## src/rtl/forwarding_br_sb.sv

```systemverilog
// forwarding_br_sb
//   ID-stage branch-operand forwarding unit with a scoreboard for
//   long-latency writers (divider, FPU). Each branch source picks regfile,
//   MEM or WB data; stall is raised while a source is still being produced.
//
// Ports
//   clk, rst              clock, synchronous active-high reset
//   rs_id, rs_float       branch sources (5 bits each) and their file bit
//   mem_*                 MEM-stage writer (valid, rd, float, is_load)
//   wb_*                  WB-stage writer (valid, rd, float)
//   iss_*                 long-latency issue (valid, rd, float, lat)
//   fw_sel                per source: 00 regfile, 01 MEM, 10 WB
//   stall                 hold ID this cycle (combinational)
//   stall_cnt             saturating count of stall cycles
module forwarding_br_sb #(
    parameter int FLOAT   = 0,
    parameter int NUM_SRC = 2,
    parameter int LAT_W   = 3
) (
    input  logic                   clk,
    input  logic                   rst,
    input  logic [5*NUM_SRC-1:0]   rs_id,
    input  logic [NUM_SRC-1:0]     rs_float,
    input  logic                   mem_valid,
    input  logic [4:0]             mem_rd,
    input  logic                   mem_float,
    input  logic                   mem_is_load,
    input  logic                   wb_valid,
    input  logic [4:0]             wb_rd,
    input  logic                   wb_float,
    input  logic                   iss_valid,
    input  logic [4:0]             iss_rd,
    input  logic                   iss_float,
    input  logic [LAT_W-1:0]       iss_lat,
    output logic [2*NUM_SRC-1:0]   fw_sel,
    output logic                   stall,
    output logic [15:0]            stall_cnt
);

    localparam int NE = (FLOAT != 0) ? 64 : 32;
    localparam int IW = (FLOAT != 0) ? 6 : 5;

    logic [NE-1:0]    busy_q, busy_d;
    logic [LAT_W-1:0] cnt_q [NE];
    logic [LAT_W-1:0] cnt_d [NE];
    logic [15:0]      stall_cnt_q, stall_cnt_d;

    logic             iss_ok;
    logic [IW-1:0]    iss_idx;

    // Scoreboard slot: float registers live in the upper half when FLOAT=1;
    // with FLOAT=0 the file bit is truncated away.
    function automatic logic [IW-1:0] ent(input logic [4:0] r, input logic fl);
        logic [5:0] full;
        full = {fl & (FLOAT != 0), r};
        return IW'(full);
    endfunction

    // Integer x0 never matches; float f0 is a real register.
    function automatic logic is_int_zero(input logic [4:0] r, input logic fl);
        return (r == 5'd0) && ((FLOAT == 0) || !fl);
    endfunction

    function automatic logic hit(input logic [4:0] rd, input logic fl,
                                 input logic [4:0] rs, input logic rs_fl);
        logic same_file;
        same_file = (FLOAT == 0) || (fl == rs_fl);
        return (rd == rs) && same_file && !is_int_zero(rd, fl);
    endfunction

    assign iss_ok  = iss_valid && (iss_lat != '0) && !is_int_zero(iss_rd, iss_float);
    assign iss_idx = ent(iss_rd, iss_float);

    always_comb begin
        busy_d = busy_q;
        for (int e = 0; e < NE; e++) begin
            cnt_d[e] = cnt_q[e];
            if (busy_q[e]) begin
                cnt_d[e] = cnt_q[e] - LAT_W'(1);
                if (cnt_q[e] == LAT_W'(1)) begin
                    busy_d[e] = 1'b0;
                end
            end
            // A new issue overrides both countdown and expiry.
            if (iss_ok && (IW'(e) == iss_idx)) begin
                busy_d[e] = 1'b1;
                cnt_d[e]  = iss_lat;
            end
        end
    end

    always_comb begin
        logic [4:0] rs;
        logic       rsf;
        logic       mem_hit;
        logic       wb_hit;
        fw_sel = '0;
        stall  = 1'b0;
        for (int i = 0; i < NUM_SRC; i++) begin
            rs      = rs_id[5*i +: 5];
            rsf     = rs_float[i];
            mem_hit = mem_valid && hit(mem_rd, mem_float, rs, rsf);
            wb_hit  = wb_valid && hit(wb_rd, wb_float, rs, rsf);
            // A load in MEM has no data yet, so it falls through to WB.
            if (mem_hit && !mem_is_load) begin
                fw_sel[2*i +: 2] = 2'b01;
            end else if (wb_hit) begin
                fw_sel[2*i +: 2] = 2'b10;
            end
            // Integer slot 0 is never set, so x0 cannot stall here.
            if (busy_q[ent(rs, rsf)] && !wb_hit) begin
                stall = 1'b1;
            end
            if (mem_hit && mem_is_load) begin
                stall = 1'b1;
            end
        end
    end

    always_comb begin
        stall_cnt_d = stall_cnt_q;
        if (stall && (stall_cnt_q != 16'hFFFF)) begin
            stall_cnt_d = stall_cnt_q + 16'd1;
        end
    end

    always_ff @(posedge clk) begin
        if (rst) begin
            busy_q      <= '0;
            stall_cnt_q <= '0;
            for (int e = 0; e < NE; e++) begin
                cnt_q[e] <= '0;
            end
        end else begin
            busy_q      <= busy_d;
            stall_cnt_q <= stall_cnt_d;
            for (int e = 0; e < NE; e++) begin
                cnt_q[e] <= cnt_d[e];
            end
        end
    end

    assign stall_cnt = stall_cnt_q;

endmodule
```

## config.mk

```make
export PLATFORM = ihp-sg13g2
export DESIGN_NAME = forwarding_br_sb
export DESIGN_NICKNAME = d
export VERILOG_FILES = /design/src/rtl/forwarding_br_sb.sv
export SDC_FILE = /design/constraint.sdc
export NUM_CORES = 1
export LEC_CHECK = 0
export ABC_AREA = 1
export BUFFER_PORTS_ARGS = -buffer_cell sg13g2_buf_1
export CORE_ASPECT_RATIO = 1.25
export CORE_MARGIN = 25
export CORE_UTILIZATION = 55
export CTS_BUF_LIST = sg13g2_buf_4 sg13g2_buf_8
export CTS_CLUSTER_DIAMETER = 120
export DETAILED_ROUTE_END_ITERATION = 16
export MAX_ROUTING_LAYER = Metal4
export PLACE_DENSITY = 0.85
export SYNTH_ARGS = -nofsm -noshare
export SYNTH_HDL_FRONTEND = slang
export SYNTH_SLANG_ARGS = --single-unit
```

## constraint.sdc

```tcl
create_clock -name clk -period 1.9 [get_ports clk]
set_input_delay 0.095 -clock clk [delete_from_list [all_inputs] [get_ports clk]]
set_output_delay 0.095 -clock clk [all_outputs]
set_load 0.01 [all_outputs]
```

; ---- After elaboration in Yosys (flattened, before gate mapping)
; Memory sizes are Yosys's and may differ from the RTL's.
; Cells that the tools add are included.
; W data, S select, Z words.
[totals]
mem_count = 1
regBits = 48
ramBits = 96
[classes]
mux = 207
reduce_logical = 59
eq_ne = 68
add_sub_neg = 33
order_cmp = 2
bitwise = 32
[mem_list]
columns = name, depth, width, rd, rd_ports_with_merged_regs, wr, line
row1 = cnt_q, 32, 3, 32, 0, 32, 44  ; logic [LAT_W-1:0] cnt_q [NE];
[ops]
columns = op, count
row1 = $mux W3, 96
row2 = $mux W1, 105
row3 = $eq A3 B1 Y1 const B, 32
row4 = $sub A3 B1 Y3 const B, 32
row5 = $eq A5 B5 Y1 const A, 16
row6 = $logic_and A1 B1 Y1, 49
row7 = $eq A4 B5 Y1 const A, 8
row8 = $or A1 B1 Y1, 32
row9 = $eq A3 B5 Y1 const A, 4
row10 = $eq A5 B5 Y1, 4
row11 = $add A16 B1 Y16 const B, 1
row12 = $ne A16 B16 Y1 const B, 1
row13 = $logic_not A5 Y1, 3
row14 = $lt A5 B6 Y1 const B, 2
row15 = $bmux W1 S5, 2
row16 = $eq A2 B5 Y1 const A, 2
row17 = $mux W2, 4
row18 = $logic_not A1 Y1, 6
row19 = $eq A1 B5 Y1 const A, 1
row20 = $reduce_bool A3 Y1, 1

; ---- Depth between registers and ports, before layout
; Gate-level depths: netlist of run 1.
[logic_depth]
ltp_word = 11
depth_mapped = 16

; ---- Worst setup path before layout of run 1
; Ideal clock, no wire load.
[synth_timing]
path_type = register -> register
startpoint = register stall_cnt_q[0] (netlist: stall_cnt[0])
endpoint = register stall_cnt_q[10] (netlist: stall_cnt[10])
stages_incl_launch_ff = 13
arrival_time_ns = 1.380
setup_slack_ns = 0.394
synth_period_minus_slack_ns = 1.506
path_buffers = 2
path_cell_list = dfrbpq_1 nand2_2 nor3_2 nand4_1 nor3_2 nand3_1 nor3_2 nand3_1 buf_4 nand2_2 buf_16 nand2_2 a21oi_2
[synth_between]
elab_chain_cells = 2
elab_cells_between_ends = 3
cone_classes = add/sub: 1 / eq/ne: 1 / reduce/logical: 1
[synth_rtl]
columns = element, line
row1 = start: declaration, 46  ; logic [15:0] stall_cnt_q, stall_cnt_d;
row2 = start signal: assignment, 136  ; stall_cnt_q <= stall_cnt_d;
row3 = branches (longest 2 deep; another with $add A16 B1 Y16), -
; Parallel ways; which one is timed is not known.
; A chain may end at the register's enable or synchronous reset.

; ---- Worst setup path in the final report of run 1
[layout_timing]
startpoint = register stall_cnt_q[1] (netlist: stall_cnt[1])
endpoint = register stall_cnt_q[7] (netlist: stall_cnt[7])
; The elaborated chain is that of the path after synthesis.

==> impl_metrics.json, run 1 <==
{
  "status": "finished with violations",
  "violations": "fanout limit",
  "timing.max_cap.violations": 0,
  "power-per-cell-area_mw_per_mm2": 413,
  "cp-startpoint": "stall_cnt[1]",
  "rsz0062_at_grt": "yes",
  "r2r_cells": 12,
  "clock_sinks": 144,
  "setup-tns-final_ps": 0,
  "diodes": 0,
  "synth_seq_area_share_pct": 44.7,
  "reg2reg_slack_ps": 190,
  "metal2_length_um": 16800,
  "synthCells": 1161,
  "final_common_cell": "nand2_1",
  "cp.arrival_ps": 1890,
  "io_pins": 60,
  "relSlewSlack_pct": 87.0,
  "layout.area.seq_mm2": 0.00705,
  "clockBufferDepth": 3,
  "cp_cell_sequence": "nand2_2 -> nor3_2 -> nand4_1 -> nor3_2 -> nand3_1 -> nor3_2 -> nand3_1 -> nand2_2 -> buf_1 -> nand2_1 -> nand2_1 -> nor2_2",
  "mostFrequentLayoutCells": "nand2_1 (190), inv_1 (159), dfrbpq_1 (144), tiehi (144), buf_1 (118)",
  "p_leak_nw": 667,
  "path_class": "reg2reg",
  "initial_utilization_pct": 56.6,
  "drt-pass1-iter-count": 5,
  "end_kind": "flop",
  "crit_family": "simple AND/OR/NAND/NOR gates",
  "num_rows": 49,
  "antenna_found_initial": 0,
  "slew_violations": 0,
  "hold_path.class": "in2reg",
  "fmax_ghz": 0.585,
  "n_fill_cell": 1424,
  "dpl.hpwl_um": 24400,
  "syn_to_final_growth_pct": 17.3,
  "worst_slack_ps": 191,
  "multi_input_area_mm2": 0.00750,
  "synth-seq-cells": 144,
  "share_clk_of_total_power_pct": 38.1,
  "dpl_cell_area_mm2": 0.0173,
  "timing.rr.start": "stall_cnt[1]",
  "drc": 0,
  "overflow": 0,
  "wl_metal3_um": 13100,
  "tightest_slew_ps": 326,
  "final_core_util_pct": 66.4,
  "fp.dieH_um": 239,
  "synth_ff_type": "dfrbpq_1",
  "nets": 1466,
  "drive_gt1_share_pct": 5.62,
  "post_cts_resized": 0,
  "cp_slowest_cell": "dfrbpq_1",
  "synth.cell_area_mm2": 0.0158,
  "slowest_delay_ps": 240,
  "fin_hold_ws_ps": 42.7,
  "post_drt_wl_per_cell_um": 22.0,
  "cts_made_buffers": 49,
  "die_x_um": 202,
  "setup_viol": 0,
  "endpoint": "stall_cnt[7]",
  "vias": 8471,
  "hold_viol": 0,
  "taps": 0,
  "cts_tree": "done",
  "cp_max_fo": 6,
  "cpMostUsedCell": "nor3_2",
  "routed_wl_um": 31700,
  "drtIter0Drc": 583,
  "r2r-end": "stall_cnt[7]",
  "ir_worst_vdd_v": 0.0168,
  "swShare_pct": 17.9,
  "ys_top_cells_by_area": "dfrbpq_1 (45%), nand2_1 (8.7%), a21oi_1 (6.6%)",
  "metal4WireLength_um": 1860,
  "drv_fanout": 1,
  "p_seq_share_pct": 55.6,
  "synth_area_leader_cell": "dfrbpq_1",
  "gp_congestion": 0.674,
  "synth.avg_cell_area_um2": 13.6,
  "yosysTopAreaCellShare_pct": 44.7,
  "critical_path_depth": 12,
  "path_buf_inv": 1,
  "switchingPower_mw": 1.37,
  "grt_pass1_wl_um": 50600,
  "grt_max_degree": 17,
  "core_mm2": 0.0279,
  "grt_use_total_pct": 12.1,
  "yosysWarnings": 1,
  "antenna_left": 0,
  "min_period_over_period_pct": 90.0,
  "finClkSkew_ps": 5.07,
  "dieArea_mm2": 0.0483,
  "p_int_mw": 6.27,
  "preCtsSetupSlack_ps": 132,
  "port_buffers": 54,
  "dp_cells": 1372,
  "hold_buffers": 0,
  "startpoint_type": "flop",
  "vias_per_cell": 5.88,
  "p_comb_share_pct": 6.3,
  "clk_pin_slew_ps": 20,
  "htreeDepth": 5,
  "yosysUniqueCellTypes": 29,
  "finalCriticalPeriod_ps": 1710,
  "cts_setup_buffers": 0,
  "crit_required_ps": 2080,
  "root_buffer": "buf_8",
  "clock_latency_ps": 300,
  "fin_area_mm2": 0.0185,
  "fin_cells": 1441,
  "total_power_mw": 7.65,
  "grt_pass1_vias": 8082
}
## cell families after synthesis
logic type | synth area share, %
XOR/XNOR | 3.77
AND/OR/NAND/NOR | 27.6
flip-flops | 44.7
other | 0.0460
buffers and inverters | 7.82
AO/OA/AOI/OAI | 16.1
## synth_stat cells (2+ instances only)
| master | instances |
|---|---|
| nand3_1 | 78 |
| xnor2_1 | 19 |
| nor2b_1 | 3 |
| nand2_1 | 190 |
| nor2_1 | 112 |
| nand3b_1 | 10 |
| inv_2 | 2 |
| nand2_2 | 6 |
| a21o_1 | 12 |
| o21ai_1 | 92 |
| buf_1 | 32 |
| nor4_1 | 21 |
| dfrbpq_1 | 144 |
| a21oi_1 | 115 |
| nor3_2 | 6 |
| a21oi_2 | 8 |
| a22oi_1 | 14 |
| inv_1 | 143 |
| a221oi_1 | 17 |
| nor3_1 | 53 |
| xor2_1 | 22 |
| buf_4 | 2 |
| nand2b_1 | 23 |
| nand4_1 | 13 |
| buf_2 | 15 |
| nor2_2 | 6 |
## worst min-delay path by stage
stage | start | end | cells past startpoint
2_1_floorplan | mem_is_load | fw_sel[0] | 1
3_3_place_gp | cnt_q[0][2] | cnt_q[0][2] | 1
3_5_place_dp | cnt_q[0][2] | cnt_q[0][2] | 1
4_1_cts | rst | cnt_q[1][42] | 2
5_1_grt | rst | cnt_q[1][42] | 2
6_report | rst | cnt_q[1][42] | 2
## layer usage
metal | vias to the layer above | track usage (%) | part of all wire [%]
Metal5 | - | - | 0
Metal4 | 0 | 0.261 | 5.8
Metal3 | 292 | 13.0 | 41
Metal2 | 3777 | 22.8 | 53
Metal1 | 4402 | - | -
## flip-flops by register name, summed over array words and instances (netlist names)
signal and flops:
cnt_q 96, stall_cnt 16, busy_q 32
## cell type report
type                    count  share of cell area [%]
multi-input cells         821                    40.5
flip-flops and latches    144                    38.1
tie cells                 144                    5.64
inverters                 145                    4.28
clock inverters            16                   0.470
repair buffers            122                    4.85
clock buffers              49                    6.24
## worst register-to-register path: stages (launching register included)
cell      delay [ps]
dfrbpq_1         240
nand2_2           90
nor3_2            80
nand4_1          180
nor3_2           160
nand3_1          170
nor3_2           110
nand3_1          160
nand2_2          120
buf_1            140
nand2_1           60
nand2_1           50
nor2_2            30
## power groups by stage
stage	combinational, mW	clock, mW	sequential, mW
finish	0.485	2.91	4.25
detailed placement	0.467	0	4.28
floorplan	0.338	0	4.28
global placement	0.456	0	4.28
global route	0.543	3.09	4.25
CTS	0.471	2.93	4.25
No activity file was read; power rests on OpenSTA's default activity.
==> run 2, diff against run 1 <==
CORE_ASPECT_RATIO = unset   (was 1.25)
==> run 2 against run 1 <==
The flow still finishes with violations (fanout limit). Critical path depth is 1 higher. First-iteration DRC count increased by 6.7%. Global-route usage rose by 0.27 points. Clock power barely moved. Highest routed layer unchanged.
==> impl_metrics.json, run 2 (synthesis gave the netlist of run 1 again) <==
{
  "dp_cells": 1373,
  "post_cts_resized": 0,
  "finalCriticalPeriod_ps": 1760,
  "cp_max_fo": 6,
  "root_buffer": "buf_8",
  "clockBufferDepth": 3,
  "hold_end": "cnt_q[1][9]",
  "total_power_mw": 7.64,
  "reg2reg_slack_ps": 140,
  "crit_family": "simple AND/OR/NAND/NOR gates",
  "diodes": 0,
  "dpl_cell_area_mm2": 0.0173,
  "relSlewSlack_pct": 88.2,
  "routed_wl_um": 32100,
  "fin_area_mm2": 0.0185,
  "timing.max_cap.violations": 0,
  "fin_cells": 1440,
  "cp_cell_sequence": "nand2_2 -> nor3_2 -> nand4_1 -> buf_2 -> nor3_2 -> nand3_1 -> nor3_2 -> nand3_1 -> buf_1 -> buf_1 -> nand3_1 -> nand2_1 -> nor2_1",
  "setup-tns-final_ps": 0,
  "slowest_delay_ps": 240,
  "r2r-end": "stall_cnt[0]",
  "top_register": "cnt_q",
  "grt_max_degree": 17,
  "p_int_mw": 6.28,
  "startpoint_type": "flop",
  "min_period_over_period_pct": 92.5,
  "cp.arrival_ps": 1940,
  "clk_pin_slew_ps": 30,
  "slew_violations": 0,
  "fmax_ghz": 0.569,
  "fin_hold_ws_ps": 56.0,
  "initial_utilization_pct": 56.2,
  "path_buf_inv": 3,
  "vias_per_cell": 5.90,
  "final_common_cell": "nand2_1",
  "p_leak_nw": 681,
  "timing.rr.start": "stall_cnt[0]",
  "port_buffers": 54,
  "vias": 8490,
  "p_comb_share_pct": 6.3,
  "syn_to_final_growth_pct": 17.4,
  "htreeDepth": 5,
  "end_kind": "flop",
  "violations": "fanout limit",
  "status": "finished with violations",
  "antenna_left": 0,
  "grt_use_total_pct": 12.4,
  "taps": 0,
  "gp_congestion": 0.653,
  "post_drt_wl_per_cell_um": 22.3,
  "crit_required_ps": 2080,
  "hold-path-cell-count": 2,
  "fp.dieH_um": 219,
  "swShare_pct": 17.8,
  "path_class": "reg2reg",
  "drc": 0,
  "die_x_um": 219,
  "drtIter0Drc": 622,
  "dieArea_mm2": 0.0482,
  "worstHoldStart": "rst",
  "mostFrequentLayoutCells": "nand2_1 (190), inv_1 (159), dfrbpq_1 (144), tiehi (144)",
  "io_pins": 60,
  "cp_slowest_cell": "dfrbpq_1",
  "overflow": 0,
  "setup_viol": 0,
  "hold_path.class": "in2reg",
  "power-per-cell-area_mw_per_mm2": 412,
  "r2r_cells": 13,
  "switchingPower_mw": 1.36,
  "largest_reg_flops": 96,
  "drive_gt1_share_pct": 5.76,
  "dpl.hpwl_um": 25000,
  "clock_latency_ps": 300,
  "cts_tree": "done",
  "share_clk_of_total_power_pct": 38.0,
  "drt-pass1-iter-count": 5,
  "ir_worst_vdd_v": 0.00719,
  "core_mm2": 0.0281,
  "p_seq_share_pct": 55.7,
  "antenna_found_initial": 0,
  "rsz0062_at_grt": "no",
  "hold_viol": 0,
  "tightest_slew_ps": 295,
  "drv_fanout": 1,
  "grt_pass1_vias": 8306,
  "clock_sinks": 144,
  "nets": 1465,
  "finClkSkew_ps": 4.63,
  "grt_pass1_wl_um": 51300,
  "num_rows": 44,
  "cts_made_buffers": 49
}
## run 2: cell type report
cell class | instances | area, um^2
Fill cell | 1421 | 9570
Multi-Input combinational cell | 821 | 7500
Sequential cell | 144 | 7050
Clock buffer | 49 | 1160
Tie cell | 144 | 1050
Timing Repair Buffer | 121 | 904
Inverter | 145 | 793
Clock inverter | 16 | 87.1
## run 2: through the flow
step | util [%] | setup WS [ps]
after floorplan | - | 394
after global placement | 61.5 | 150
after detailed placement | 61.5 | 148
after CTS | 65.9 | 126
after global routing | 66.0 | 6.97
final | 66.0 | 143
## run 2: metal layers
metal	track usage [%]	wire length, um
Metal5	-	0
Metal4	0.639	1810
Metal3	14.1	14200
Metal2	21.9	16100
## run 2: timing repair
action | in CTS | in global routing
setup buffers | 0 | 2
hold buffers | 0 | 0
endpoints found under the hold margin | 0 | 0
endpoints found under the setup margin | 0 | 3
## run 2: how the worst max path moves through the flow
stage          depth (start not counted)         start             to  slack, ps
3_3_place_gp                          15      rs_id[2]   stall_cnt[9]        150
3_5_place_dp                          17      rs_id[7]   stall_cnt[8]        150
2_1_floorplan                         12  stall_cnt[0]  stall_cnt[10]        390
4_1_cts                               12  stall_cnt[0]   stall_cnt[0]        130
6_report                              13  stall_cnt[0]   stall_cnt[0]        140
5_1_grt                               13  stall_cnt[0]   stall_cnt[0]          7
## run 2: worst register-to-register path, stage delays in order, from the launching register on
cell      delay (ps)
dfrbpq_1         240
nand2_2           80
nor3_2            90
nand4_1          100
buf_2            110
nor3_2           120
nand3_1          200
nor3_2           120
nand3_1          130
buf_1            130
buf_1            130
nand3_1           70
nand2_1           60
nor2_1            60
## run 2: power groups by stage
stage	Clock (mW)	Sequential, mW	Combinational, mW
final	2.91	4.25	0.481
after global routing	3.07	4.26	0.540
after CTS	2.92	4.25	0.475
after detailed placement	0	4.28	0.472
after global placement	0	4.28	0.460
after floorplan	0	4.28	0.338
